===== src/rtl/cpu_ctrl_pkg.sv =====
// Shared types and default timing constants for the RV32I pipeline stall/flush scheduler.
package cpu_ctrl_pkg;

  typedef enum logic [2:0] {
    RUN     = 3'd0,
    MEMWAIT = 3'd1,
    PURGE   = 3'd2,
    HALTED  = 3'd3,
    STEP    = 3'd4
  } ctrl_state_e;

  localparam int PURGE_CYC_DEF  = 2;
  localparam int MEM_TO_CYC_DEF = 255;

endpackage


===== src/rtl/stall_perf_cnt.sv =====
// Free-running count of stalled cycles; wraps, cleared only by reset.
module stall_perf_cnt #(
  parameter int CNT_W = 32
) (
  input  logic             clk,
  input  logic             rst,
  input  logic             en,
  output logic [CNT_W-1:0] cnt
);

  always_ff @(posedge clk) begin
    if (rst)     cnt <= '0;
    else if (en) cnt <= cnt + CNT_W'(1);
  end

endmodule


===== src/rtl/pipeline_stall_ctrl.sv =====
// Global stall/flush scheduler: merges load-use, dmem wait, jump purge and debug
// halt/step into one stall and one flush for the 5-stage pipeline.
module pipeline_stall_ctrl
  import cpu_ctrl_pkg::*;
#(
  parameter int PURGE_CYC  = PURGE_CYC_DEF,
  parameter int MEM_TO_CYC = MEM_TO_CYC_DEF,
  parameter int CNT_W      = 32
) (
  input  logic             clk,
  input  logic             rst,
  input  logic             ld_use_req,
  input  logic             jmp_purge_ma,
  input  logic             dmem_req,
  input  logic             dmem_ack,
  input  logic             cpu_stop,
  input  logic             cpu_start,
  input  logic             cpu_step,
  output logic             stall,
  output logic             flush,
  output logic             halted,
  output logic             mem_err,
  output logic [CNT_W-1:0] stall_cnt
);

  localparam logic [2:0] PURGE_LD    = 3'(PURGE_CYC - 1);
  localparam logic [7:0] MEM_TO      = 8'(MEM_TO_CYC);
  localparam bit         PURGE_MULTI = (PURGE_CYC > 1);

  ctrl_state_e state_q, state_d;
  logic [2:0]  purge_cnt, purge_d;
  logic [7:0]  wait_cnt, wait_d;
  logic        ret_halt, ret_d;
  logic        err_set;
  ctrl_state_e exit_st;

  // MEMWAIT/PURGE entered from a single step must land back in HALTED.
  assign exit_st = ret_halt ? HALTED : RUN;

  always_comb begin
    state_d = state_q;
    purge_d = purge_cnt;
    wait_d  = wait_cnt;
    ret_d   = ret_halt;
    err_set = 1'b0;
    stall   = 1'b0;
    flush   = 1'b0;
    halted  = 1'b0;
    case (state_q)
      RUN, STEP: begin
        halted = (state_q == STEP);
        if (jmp_purge_ma) begin
          flush = 1'b1;
          if (PURGE_MULTI) begin
            state_d = PURGE;
            purge_d = PURGE_LD;
            ret_d   = (state_q == STEP);
          end else begin
            state_d = (state_q == STEP) ? HALTED : RUN;
          end
        end else if (dmem_req && !dmem_ack) begin
          stall   = 1'b1;
          state_d = MEMWAIT;
          wait_d  = 8'd1;
          ret_d   = (state_q == STEP);
        end else if (ld_use_req) begin
          // A load-use bubble during a step keeps the step pending until it issues.
          stall = 1'b1;
        end else if (state_q == STEP || cpu_stop) begin
          state_d = HALTED;
        end
      end
      MEMWAIT: begin
        stall = 1'b1;
        if (dmem_ack) begin
          state_d = exit_st;
          ret_d   = 1'b0;
        end else if (wait_cnt >= MEM_TO) begin
          err_set = 1'b1;
          state_d = exit_st;
          ret_d   = 1'b0;
        end else begin
          wait_d = wait_cnt + 8'd1;
        end
      end
      PURGE: begin
        flush = 1'b1;
        if (jmp_purge_ma) begin
          purge_d = PURGE_LD;
        end else if (purge_cnt <= 3'd1) begin
          purge_d = 3'd0;
          state_d = exit_st;
          ret_d   = 1'b0;
        end else begin
          purge_d = purge_cnt - 3'd1;
        end
      end
      HALTED: begin
        stall  = 1'b1;
        halted = 1'b1;
        if (cpu_start)     state_d = RUN;
        else if (cpu_step) state_d = STEP;
      end
      default: state_d = RUN;
    endcase
  end

  always_ff @(posedge clk) begin
    if (rst) begin
      state_q   <= RUN;
      purge_cnt <= '0;
      wait_cnt  <= '0;
      ret_halt  <= 1'b0;
      mem_err   <= 1'b0;
    end else begin
      state_q   <= state_d;
      purge_cnt <= purge_d;
      wait_cnt  <= wait_d;
      ret_halt  <= ret_d;
      mem_err   <= mem_err | err_set;
    end
  end

  stall_perf_cnt #(.CNT_W(CNT_W)) u_perf (
    .clk (clk),
    .rst (rst),
    .en  (stall),
    .cnt (stall_cnt)
  );

endmodule


===== config.mk =====
export PLATFORM = asap7
export DESIGN_NAME = pipeline_stall_ctrl
export DESIGN_NICKNAME = d
export VERILOG_FILES = /design/src/rtl/cpu_ctrl_pkg.sv /design/src/rtl/stall_perf_cnt.sv /design/src/rtl/pipeline_stall_ctrl.sv
export SDC_FILE = /design/constraint.sdc
export NUM_CORES = 1
export LEC_CHECK = 0
export ABC_AREA = 0
export ABC_CLOCK_PERIOD_IN_PS = 475
export BUFFER_PORTS_ARGS = -buffer_cell BUFx4_ASAP7_75t_R
export CAP_MARGIN = 0
export CORE_ASPECT_RATIO = 0.6
export CORE_MARGIN = 1
export CORE_UTILIZATION = 30
export CORNER = BC
export CTS_CLUSTER_SIZE = 24
export DETAILED_ROUTE_END_ITERATION = 6
export HOLD_SLACK_MARGIN = 12.0
export PLACE_DENSITY_LB_ADDON = 0.05
export SYNTH_ARGS = -nofsm -noshare
export SYNTH_HDL_FRONTEND = slang
export SYNTH_HIERARCHICAL = 1
export SYNTH_MINIMUM_KEEP_SIZE = 0
export SYNTH_SLANG_ARGS = --single-unit

===== constraint.sdc =====
# times in ps, capacitances in fF
create_clock -name clk -period 475 [get_ports clk]
set_input_delay 71.25 -clock clk [delete_from_list [all_inputs] [get_ports clk]]
set_output_delay 71.25 -clock clk [all_outputs]
set_load 0.5 [all_outputs]

### Word-level counts from Yosys, hierarchy flattened

Index checks and enable logic that the tools add are counted.

| cells by class | value |
|---|---|
| mux-type cells | 38 |
| reductions and logical operators | 13 |
| add/subtract/negate cells | 3 |
| order comparisons | 2 |
| bitwise logic cells | 1 |
| equality and inequality tests | 16 |

Operators with widths:

| operator | number |
|---|---|
| two-way mux 3 bit | 13 |
| adder 32 x 1 -> 32 bit (second input constant) | 1 |
| two-way mux 8 bit | 4 |
| case mux 8 bit (2 select lines) | 1 |
| != test 2 bit (second input constant) | 7 |
| two-way mux 1 bit | 13 |
| case mux 3 bit (4 select lines) | 1 |
| AND reduction 5 bit | 2 |
| != test 3 bit (second input constant) | 3 |
| adder 8 x 1 -> 8 bit (second input constant) | 1 |
| >= comparator 8 bit (second input constant) | 1 |
| != test 4 bit (second input constant) | 2 |
| equality test 3 x 2 -> 1 bit (second input constant) | 2 |
| case mux 1 bit (2 select lines) | 3 |
| case mux 3 bit (2 select lines) | 1 |
| AND reduction 6 bit | 1 |
| nonzero test 2 bit | 2 |
| OR reduction 2 bit | 2 |
| equality test 3 x 1 -> 1 bit (second input constant) | 1 |
| equality test 3 bit (second input constant) | 1 |
| less-or-equal comparator 3 x 1 -> 1 bit (second input constant) | 1 |
| logical NOT 3 bit | 1 |
| case mux 1 bit (3 select lines) | 1 |
| nonzero test 3 bit | 1 |
| 7 further kinds | 7 |

| word-level totals | value |
|---|---|
| bits of input ports | 9 |
| logic and storage cells | 79 |
| output and inout port bits | 36 |
| bits in registers | 48 |

### Longest topological paths before layout

Gate-level depths: netlist (run 1).

| depth | value |
|---|---|
| depth in word-level cells | 7 |
| mapped depth | 10 |
| depth with buffers taken out | 8 |

### Cells and area by module

Netlist (run 1), hierarchy kept.

By module, submodules not included:

| module | area each (sq um) | cells each | times used | seq. area each (sq um) |
|---|---|---|---|---|
| stall_perf_cnt | 23.518 | 184 | 1 | 9.331 |
| pipeline_stall_ctrl | 15.324 | 129 | 1 | 4.666 |

### Worst setup path after synthesis (run 1)

No wires, ideal clock.

| timing path | value |
|---|---|
| kind | input to register |
| start point | input port jmp_purge_ma |
| end point | register u_perf.cnt[16] |
| data required time | 460.0 ps |
| stages on the path | 9 |
| setup slack | 190.3 ps |
| data arrival time | 269.7 ps |
| path buffers | 2 |
| library setup time | 15.0 ps |
| path through | BUFx2 -> NOR2x1 -> AO21x1 -> INVx1 -> OR5x1 -> BUFx2 -> OR5x1 -> XNOR2x2 -> AND2x2 |

| between the ends | value |
|---|---|
| longest elaborated chain between the ends | 2 |

Ends and longest elaborated chain:

| what | line | text |
|---|---|---|
| start, declared | pipeline_stall_ctrl.sv:13 | `input logic jmp_purge_ma,` |
| two-way mux 1 bit | pipeline_stall_ctrl.sv:52 | `if (jmp_purge_ma) begin` |
| case mux 1 bit (2 select lines) | pipeline_stall_ctrl.sv:49 | `case (state_q)` |
| via stall | pipeline_stall_ctrl.sv:19 | `output logic stall,` |
| end signal, assigned | stall_perf_cnt.sv:13 | `else if (en) cnt <= cnt + CNT_W'(1);` |
| end, declared | stall_perf_cnt.sv:8 | `output logic [CNT_W-1:0] cnt` |

The timed path passes the listed nets, and every way through them passes these cells.
A chain may end at the register's enable or synchronous reset.

### Worst setup path after layout (run 1)

| timing path | value |
|---|---|
| start point | register state_q[0] |
| end point | register u_perf.cnt[16] |

| between the ends | value |
|---|---|
| longest elaborated chain between the ends | 3 |
| elaborated cells on any way between the ends | 7 |
| those cells by class | eq/ne: 3; mux: 1; reduce/logical: 3 |

Ends and longest elaborated chain:

| what | line | text |
|---|---|---|
| start, declared | pipeline_stall_ctrl.sv:30 | `ctrl_state_e state_q, state_d;` |
| start signal, assigned | pipeline_stall_ctrl.sv:116 | `state_q <= state_d;` |
| equality test 3 bit, or another cell as far along | pipeline_stall_ctrl.sv:49 |  |
| OR reduction 2 bit, on equally long branches | - |  |
| case mux 1 bit (2 select lines) (*) | pipeline_stall_ctrl.sv:49 |  |

Every way passes the cells marked *; elsewhere a longest branch is shown, timed or not.

==> run summary, run 1 <==
Post CTS Setup Buffer Count = 0
Final Hold Violating Endpoints = 0
Via-to-Cell Ratio = 6.76
worst skew pair latency = 43 ps
most common cell in the netlist = INVx1
clk slew on worst S/H paths = 20 ps
Area Growth Syn to Fin = 16.4%
total die area = 180 um^2
Num Clock Sinks = 48
first-pass GRT wire length = 1300 um
asr flop ratio synth = 0%
Die Y = 10.8 um
fin crit share = 60.5%
ratio of cells with drive above 1 in the final layout = 37.3%
drt total wl = 811 um
Fill cells = 644
Post-synth top cells = INVx1, DFFHQNx1, AND2x2, OR3x1, XNOR2x2
NumNets Final = 363
RSZ-0062 raised after global routing = no
Power Dens Cells = 8830 nW/um^2
CTS Buf Count = 5
DP HPWL = 609 um
Yosys top cell by area = DFFHQNx1
crit-path cells = INVx2, AND2x2, AO21x1, INVx1, OR5x1, OR5x1, XNOR2x2, AND2x2
Mapped Cells = 313
Crit-path slowest cell = DFFHQNx1
Slew Viols, Final = 0
DRC viols = 0
Avg Synthesized Cell Area = 0.124 um^2
crit path max fanout = 10
Seq/Total Area, Yosys = 36.0%
worst endpoint required time = 512 ps
total grt overflow = 0
pin count of the biggest net entering global routing = 31
synth unique cells = 38
CP Class = flip-flop to flip-flop
Worst setup EP type = flip-flop
number of synthesized register bits = 48
Horiz. Die Dim = 16.7 um
maxcap violations = 0
run status = finished clean
startpoint types = flip-flop
num rows = 32
Slew @ Worst Pin = 157 ps
floorplan core area = 126 um^2
CTS root buf = BUFx4
# diodes = 0
main flop type after synthesis = DFFHQNx1
area of the multi-input gates = 21.7 um^2
initial core utilization = 30.7%
Port Buf Inserts = 44
Worst Skew = 2.97 ps
detailed-router iteration count before antenna repair = 4
vias in the first global route = 2,657
Setup Viol. Count Final = 0
largest stage delay on the critical path = 62 ps
RePlAce Congestion = 0.552
Mapped Area = 38.8 um^2
fmax = 3480 MHz
Worst Hold Class = flip-flop to flip-flop
synth warn = 33
Synth Net Count = 322
delay-heaviest family, CP = simple AND/OR/NAND/NOR gates
GRT Total Usage = 5.65%
top post-synthesis cells by area = DFFHQNx1, XNOR2x2, INVx1
CTS H-tree lvls = 2
PostCTS Resize Cnt = 0
CTS tree = done
Period minus WS final = 288 ps
WL per Instance = 1.94 um
Max transition margin = 50.8%
register area = 14.0 um^2
Buf+Inv Stages, Crit Path = 2
DRT iter0 DRCs = 91
fin util = 35.8%
Clock Path Buffers = 2
vias = 2,826
hold_buf cts = 0
Yosys top cell area share = 36.0%
crit path DAT = 324 ps
Ports = 45
Pleak = 29.3 nW
VDD IR max = 0.00182 V
setup tns final = 0 ps
Routed Antenna Nets = 0
==> worst paths after layout <==
path / from / end / slack [ps] / cells past startpoint
max: state_q[0]$_SDFFE_PP0P_ / u_perf/cnt[16]$_SDFFE_PP0P_ / 187 / 8
min: purge_cnt[2]$_SDFFE_PP0P_ / purge_cnt[2]$_SDFFE_PP0P_ / 42 / 1
max reg2reg: state_q[0]$_SDFFE_PP0P_ / u_perf/cnt[16]$_SDFFE_PP0P_ / 187 / 8
min reg2reg: purge_cnt[2]$_SDFFE_PP0P_ / purge_cnt[2]$_SDFFE_PP0P_ / 42 / 1
==> worst register-to-register path: cells and delay by family, from the launching register on <==
kind,cells,stage delay (ps)
XOR/XNOR,1,21
AND/OR/NAND/NOR,4,131
AO/OA/AOI/OAI,1,20
buffers and inverters,2,47
flip-flops,1,62
==> stage by stage <==
step	area [um^2]	power [mW]	hold slack (ps)	setup WS, ps	cells
2_1_floorplan	38.8	0.292	40.8	190	313
3_3_place_gp	44.4	0.316	42.6	161	411
3_5_place_dp	44.4	0.314	42.4	158	411
4_1_cts	45.2	0.401	42.7	187	418
5_1_grt	45.2	0.413	43.1	175	418
6_report	45.2	0.399	42.3	187	418
==> metal layers <==
layer	wire [um]	global-route usage, %	part of all wire [%]
M7	0	0	0
M6	0	0	0
M5	26	1.48	3.2
M4	62	2.31	7.6
M3	305	8.71	38
M2	416	15.2	51
==> registers in the layout (all words and copies together) (netlist names) <==
| name | count |
|---|---|
| u_perf/cnt | 32 |
| wait_cnt | 8 |
| purge_cnt | 3 |
| state_q | 3 |
| mem_err | 1 |
| ret_halt | 1 |
==> cell families after synthesis <==
kind of cell,count (synthesis),synth area share [%]
buffers and inverters,63,8.07
and+or+nand+nor,125,30.4
AOI/OAI and AO/OA,56,16.7
DFF,48,36.0
xor gates and xnor gates,21,8.78
==> power breakdown <==
| part | internal (mW) | leakage, nW | switching [mW] |
|---|---|---|---|
| combinational | 0.0623 | 20.7 | 0.0656 |
| sequential | 0.164 | 7.90 | 0.0161 |
| clock | 0.0423 | 0.652 | 0.0486 |
==> final cells by class <==
type,count,share of cell area (%)
clock buffers,7,1.81
inverters,53,5.16
multi-input cells,202,48.0
flip-flops and latches,48,31.0
well taps,64,4.13
repair buffers,44,9.93
==> cells in the final DEF, fill, tap and decap left out <==
master	instances
INVx1	52
BUFx4	49
DFFHQNx1	48
AND2x2	23
OR3x1	19
XNOR2x2	18
AO21x1	17
OR4x1	16
OR2x2	13
AND3x1	12
NOR2x1	11
OR5x1	11
OAI21x1	10
OA21x2	7
NAND2x1	6
AO32x1	6
OR4x2	4
AND3x2	3
OA211x2	3
AOI21x1	3
XNOR2x1	3
AND4x1	2
AO211x2	2
OR3x2	2
INVx2	1
AO22x1	1
AOI211x1	1
OA22x2	1
AOI22x1	1
AND4x2	1
OA31x2	1
AOI221x1	1
AO221x1	1
AND5x1	1
AO21x2	1
BUFx12	1
BUFx2	1
OR2x4	1
No activity file was read; power rests on OpenSTA's default activity.
==> run 2: changes to the inputs <==
Settings changed: ABC_AREA 0 to 1, ABC_CLOCK_PERIOD_IN_PS 475 to 238.
Clock period 475 ps to 238 ps, I/O delays scaled along.
==> run summary, run 2 <==
Avg Synthesized Cell Area = 0.114 um^2 (was 0.124 um^2)
Die Y = 12.1 um (was 10.8 um)
Num Clock Sinks = 48 (unchanged)
worst skew pair latency = 45 ps (was 43 ps)
ratio of cells with drive above 1 in the final layout = 27.9% (was 37.3%)
run status = finished clean (unchanged)
clk slew on worst S/H paths = 21 ps (was 20 ps)
RePlAce Congestion = 0.555 (was 0.552)
Final Hold Violating Endpoints = 0 (unchanged)
Via-to-Cell Ratio = 6.05 (was 6.76)
Area Growth Syn to Fin = 15.3% (was 16.4%)
FF-to-FF Start = state_q[0]$_SDFFE_PP0P_ (unchanged)
Largest regs = u_perf/cnt x32, wait_cnt x8 (unchanged)
fin crit share = 97.4%
fin util = 35.0% (was 35.8%)
CTS tree = done (unchanged)
GRT Total Usage = 5.93% (was 5.65%)
num rows = 37 (was 32)
Seq/Total Area, Yosys = 27.5% (was 36.0%)
# diodes = 0 (unchanged)
Horiz. Die Dim = 18.8 um (was 16.7 um)
min-delay src = jmp_purge_ma (was purge_cnt[2]$_SDFFE_PP0P_)
startpoint types = flip-flop (unchanged)
worst endpoint required time = 202 ps (was 512 ps)
Flop pwr share = 44.5% (was 45.2%)
Yosys top cell by area = DFFHQNx1 (unchanged)
Power Dens Cells = 12,600 nW/um^2 (was 8830 nW/um^2)
CTS root buf = BUFx4 (unchanged)
crit path max fanout = 7 (was 10)
Setup Viol. Count Final = 0 (unchanged)
most common cell in the netlist = NOR2x1 (was INVx1)
Mapped Area = 51.0 um^2 (was 38.8 um^2)
Routed Antenna Nets = 0 (unchanged)
pin count of the biggest net entering global routing = 22 (was 31)
Mapped Cells = 446 (was 313)
synth warn = 33 (unchanged)
DRT iter0 DRCs = 30 (was 91)
P_sw = 256 uW (was 130 uW)
Post-synth top cells = NOR2x1, INVx1, NAND2x1, DFFHQNx1, OAI21x1 (was INVx1, DFFHQNx1, AND2x2, OR3x1, XNOR2x2)
Max transition margin = 73.5% (was 50.8%)
Hold Path Cell Cnt = 3 (was 1)
maxcap violations = 0 (unchanged)
R2R depth = 9 (was 8)
Worst Skew = 3.02 ps (was 2.97 ps)
Synth Net Count = 455 (was 322)
crit-path cells = NAND2x2, NOR2x1, AO21x1, BUFx3, BUFx4 (was INVx2, AND2x2, AO21x1, INVx1, OR5x1, OR5x1, XNOR2x2, AND2x2)
total die area = 228 um^2 (was 180 um^2)
total grt overflow = 0 (unchanged)
DP HPWL = 896 um (was 609 um)
floorplan core area = 168 um^2 (was 126 um^2)
RSZ-0062 raised after global routing = no (unchanged)
Worst Hold Class = primary input to flip-flop (was flip-flop to flip-flop)
most common cell after layout, fill and taps aside = NOR2x1 (was INVx1)
detailed-router iteration count before antenna repair = 2 (was 4)
Sw Share = 34.4% (was 32.6%)
RR Endpoint = wait_cnt[5]$_SDFFE_PP0P_ (was u_perf/cnt[16]$_SDFFE_PP0P_)
largest reg by FF count = u_perf/cnt (unchanged)
Clock Path Buffers = 2 (unchanged)
Slew @ Worst Pin = 84.8 ps (was 157 ps)
vias in the first global route = 3,087 (was 2,657)
largest stage delay on the critical path = 52 ps (was 62 ps)
Port Buf Inserts = 44 (unchanged)
number of synthesized register bits = 48 (unchanged)
setup tns final = 0 ps (unchanged)
drt total wl = 1090 um (was 811 um)
Clock Power Share = 26.5% (was 22.8%)
delay-heaviest family, CP = flip-flops (was simple AND/OR/NAND/NOR gates)
main flop type after synthesis = DFFHQNx1 (unchanged)
Slew Viols, Final = 0 (unchanged)
internal power = 487 uW (was 269 uW)
asr flop ratio synth = 0% (unchanged)
crit path DAT = 196 ps (was 324 ps)
Buf+Inv Stages, Crit Path = 2 (unchanged)
CP Class = flip-flop to output port (was flip-flop to flip-flop)
flop-to-flop setup slack = 18 ps (was 187 ps)
fmax = 4310 MHz
placed cell count = 564 (was 411)
Comb pwr share = 29.0% (was 32.0%)
Pleak = 35.6 nW (was 29.3 nW)
Period minus WS final = 232 ps
most frequent cells in the layout = NOR2x1, INVx1, NAND2x1 (was INVx1, BUFx4, DFFHQNx1)
hold-critical path endpoint = purge_cnt[2]$_SDFFE_PP0P_ (unchanged)
CTS Buf Count = 5 (unchanged)
fin worst setup slack = 6.22 ps (was 187 ps)
initial core utilization = 30.4% (was 30.7%)
vias = 3,480 (was 2,826)
Total Power = 744 uW (was 399 uW)
Crit-path slowest cell = DFFHQNx2 (was DFFHQNx1)
Worst setup EP type = output port (was flip-flop)
synth unique cells = 29 (was 38)
Setup WS pre-CTS = 8.31 ps (was 158 ps)
max reg flops = 32 (unchanged)
CTS H-tree lvls = 2 (unchanged)
final cell count without fillers = 575 (was 418)
Yosys top cell area share = 27.5% (was 36.0%)
WL per Instance = 1.89 um (was 1.94 um)
top post-synthesis cells by area = DFFHQNx1, NOR2x1, NAND2x1 (was DFFHQNx1, XNOR2x2, INVx1)
NumNets Final = 509 (was 363)
VDD IR max = 0.00298 V (was 0.00182 V)
DRC viols = 0 (unchanged)
first-pass GRT wire length = 1680 um (was 1300 um)
Ports = 45 (unchanged)
run 2: changes by cell type after synthesis, moves of 9 or more:
cell,delta
OAI21x1,+20
AOI21x1,+18
NAND2x1,+55
OR5x1,-11
NOR3x1,+10
INVx1,+20
OR3x1,-19
OR2x2,-13
OR4x1,-16
NOR2x2,+11
NAND3x1,+17
NOR2x1,+63
NAND2x2,+9
XNOR2x2,-18
run 2: cell families after synthesis:
| group | Yosys count | share of synthesized area [%] |
|---|---|---|
| AO/OA/AOI/OAI | 76 | 16.9 |
| adder cells (fa/ha/maj) | 1 | 0.257 |
| AND/OR/NAND/NOR | 224 | 44.7 |
| flip-flops | 48 | 27.5 |
| XOR/XNOR | 2 | 0.629 |
| buffers and inverters | 95 | 10.0 |
run 2: how the worst max path moves through the flow:
stage | endpoint | cells after the start | start
floorplan | u_perf/cnt[21]$_SDFFE_PP0P_ | 10 | state_q[1]$_SDFFE_PP0P_
global placement | u_perf/cnt[11]$_SDFFE_PP0P_ | 12 | dmem_ack
detailed placement | u_perf/cnt[11]$_SDFFE_PP0P_ | 12 | dmem_ack
CTS | stall | 5 | state_q[0]$_SDFFE_PP0P_
global route | stall | 5 | state_q[0]$_SDFFE_PP0P_
finish | stall | 5 | state_q[0]$_SDFFE_PP0P_
run 2: area by class of cell:
type	instances	area, um^2
fillers	859	109
multi-input cells	303	31.9
flip-flops and latches	48	14.0
repair buffers	62	6.07
inverters	80	3.81
well taps	74	2.16
clock buffers	7	0.816
clock inverters	1	0.0729
run 2: timing repair:
action,CTS,global route
hold buffers,0,0
setup buffers,0,3
resized for setup,0,1
endpoints found under the setup margin,0,2
run 2: power groups by stage:
| stage | clock [mW] | sequential (mW) | combinational (mW) |
|---|---|---|---|
| after CTS | 0.201 | 0.330 | 0.210 |
| after global placement | 0 | 0.343 | 0.210 |
| after floorplan | 0 | 0.342 | 0.167 |
| final | 0.197 | 0.331 | 0.215 |
| after global routing | 0.209 | 0.331 | 0.226 |
| after detailed placement | 0 | 0.343 | 0.209 |
run 2: worst min-delay path: stages:
cell,delay (ps)
BUFx4,19
OAI21x1,7
AND3x1,11
run 2: layer usage:
layer / GRT usage (%) / vias up / wire (um)
M3: 7.39 / 102 / 349
M1: - / 1479 / -
M6: 0 / 0 / 0
M5: 1.44 / 0 / 23
M7: 0 / - / 0
M4: 2.12 / 26 / 62
M2: 18.6 / 1873 / 653
run 2: through the flow:
stage / hold slack (ps) / instance area [um^2]
finish: 16.5 / 58.8
floorplan: 44.0 / 51.0
CTS: 14.0 / 58.5
global placement: 45.8 / 57.6
global route: 15.3 / 58.8
detailed placement: 44.9 / 57.6
==> run 3: changes to the inputs <==
Settings changed: ABC_CLOCK_PERIOD_IN_PS 238 to 250.
Clock period 238 ps to 250 ps, I/O delays scaled along.
==> run summary, run 3 (synthesized netlist as in run 2, its figures left out) <==
num rows = 37 (unchanged)
most frequent cells in the layout = NOR2x1, INVx1, NAND2x1 (unchanged)
drt total wl = 1090 um (about the same)
initial core utilization = 30.4% (unchanged)
Post CTS Setup Buffer Count = 0 (unchanged)
worst skew pair latency = 45 ps (about the same)
vias in the first global route = 3,081 (was 3,087)
placement-stage cell area = 57.3 um^2 (was 57.6 um^2)
most common cell after layout, fill and taps aside = NOR2x1 (unchanged)
Largest regs = u_perf/cnt x32, wait_cnt x8 (unchanged)
fin crit share = 93.7%
setup tns final = 0 ps (unchanged)
Fill cells = 860 (was 859)
Slew @ Worst Pin = 88.9 ps (was 84.8 ps)
DRC viols = 0 (unchanged)
DR WL M3 = 350 um (was 349 um)
maxcap violations = 0 (unchanged)
Ports = 45 (unchanged)
total grt overflow = 0 (unchanged)
run status = finished clean (unchanged)
crit path max fanout = 7 (unchanged)
cell area after layout = 58.0 um^2 (was 58.8 um^2)
GRT Total Usage = 6.03% (was 5.93%)
hold_buf cts = 0 (unchanged)
detailed-router iteration count before antenna repair = 3 (was 2)
crit path DAT = 197 ps (was 196 ps)
Period minus WS final = 234 ps
total die area = 228 um^2 (unchanged)
hold slack final = 18.1 ps (was 16.5 ps)
Worst setup EP type = output port (unchanged)
Worst Hold Class = primary input to flip-flop (unchanged)
largest reg by FF count = u_perf/cnt (unchanged)
Worst Skew = 2.95 ps (was 3.02 ps)
Power Dens Cells = 11,700 nW/um^2 (was 12,600 nW/um^2)
worst endpoint required time = 213 ps (was 202 ps)
clk slew on worst S/H paths = 21 ps (about the same)
Setup Viol. Count Final = 0 (unchanged)
floorplan core area = 168 um^2 (unchanged)
WL per Instance = 1.93 um (was 1.89 um)
DRT M2 WL = 658 um (was 653 um)
Via-to-Cell Ratio = 6.02 (was 6.05)
DRT iter0 DRCs = 27 (was 30)
Area Growth Syn to Fin = 13.9% (was 15.3%)
startpoint types = flip-flop (unchanged)
Routed Antenna Nets = 0 (unchanged)
Port Buf Inserts = 44 (unchanged)
crit-path cells = NAND2x2, NOR2x1, AO21x1, BUFx3, BUFx4 (unchanged)
PostCTS Resize Cnt = 0 (unchanged)
RePlAce Congestion = 0.550 (was 0.555)
Horiz. Die Dim = 18.8 um (unchanged)
Hold Path Cell Cnt = 3 (unchanged)
Die Y = 12.1 um (unchanged)
first-pass GRT wire length = 1700 um (was 1680 um)
Max transition margin = 72.2% (was 73.5%)
ratio of cells with drive above 1 in the final layout = 26.7% (was 27.9%)
max reg flops = 32 (unchanged)
CTS Buf Count = 5 (unchanged)
M4 WL = 60 um (was 62 um)
largest stage delay on the critical path = 51 ps (was 52 ps)
Num Clock Sinks = 48 (unchanged)
RSZ-0062 raised after global routing = no (unchanged)
CP Class = flip-flop to output port (unchanged)
fmax = 4270 MHz
Slew Viols, Final = 0 (unchanged)
CTS H-tree lvls = 2 (unchanged)
# diodes = 0 (unchanged)
fin util = 34.6% (was 35.0%)
NumNets Final = 502 (was 509)
R2R depth = 10 (was 9)
VDD IR max = 0.00210 V (was 0.00298 V)
vias = 3,417 (was 3,480)
DP HPWL = 884 um (was 896 um)
pin count of the biggest net entering global routing = 25 (was 22)
CTS root buf = BUFx4 (unchanged)
Clock Path Buffers = 2 (unchanged)
CTS tree = done (unchanged)
Final Hold Violating Endpoints = 0 (unchanged)
Pleak = 34.8 nW (was 35.6 nW)
Crit-path slowest cell = DFFHQNx1 (was DFFHQNx2)
[run 3: changes by cell type in the layout (fill, tap and decap cells not counted), sizes merged]
| cell | previous run | this run |
|---|---|---|
| INV | 81 | 80 |
| BUF | 69 | 63 |
[run 3: worst max-delay path: cells and delay by family, from the launching register on]
family / cells / cell delay [ps]
AO/OA/AOI/OAI: 1 / 26
AND/OR/NAND/NOR: 2 / 28
flip-flops: 1 / 51
buffers and inverters: 2 / 46
[run 3: final timing paths]
check | start | end | slack, ps
setup / recovery | state_q[0]$_SDFFE_PP0P_ | stall | 16
hold / removal | jmp_purge_ma | purge_cnt[2]$_SDFFE_PP0P_ | 18
setup reg to reg | state_q[0]$_SDFFE_PP0P_ | u_perf/cnt[11]$_SDFFE_PP0P_ | 25
hold reg to reg | wait_cnt[6]$_SDFFE_PP0P_ | wait_cnt[6]$_SDFFE_PP0P_ | 46
[run 3: area by class of cell]
| cell class | count | area [um^2] | share of cell area (%) |
|---|---|---|---|
| multi-input combinational | 303 | 31.9 | 54.9 |
| inverter | 80 | 3.81 | 6.56 |
| timing repair buffer | 55 | 5.45 | 9.39 |
| clock buffer | 8 | 0.773 | 1.33 |
| tap | 74 | 2.16 | 3.72 |
| sequential | 48 | 14.0 | 24.1 |
[run 3: power by group]
| group | switching, mW | total, mW | leakage, nW | internal (mW) |
|---|---|---|---|---|
| sequential | 0.0120 | 0.314 | 7.90 | 0.302 |
| clock | 0.0993 | 0.167 | 0.554 | 0.0681 |
| combinational | 0.125 | 0.200 | 26.3 | 0.0751 |
[run 3: per-layer routing]
layer / global-route usage [%] / share of wire, % / up-vias
M1: - / - / 1465
M7: 0 / 0 / -
M2: 18.5 / 60 / 1823
M3: 7.70 / 32 / 103
M6: 0 / 0 / 0
M4: 2.19 / 5.5 / 26
M5: 1.60 / 2.3 / 0
[run 3: through the flow]
| step | setup WS [ps] | power, mW | std cells |
|---|---|---|---|
| 3_5_place_dp | 11.1 | 0.528 | 560 |
| 6_report | 15.7 | 0.682 | 568 |
| 4_1_cts | 13.2 | 0.691 | 568 |
| 2_1_floorplan | 15.1 | 0.485 | 446 |
| 5_1_grt | 6.49 | 0.708 | 568 |
| 3_3_place_gp | 13.9 | 0.529 | 560 |
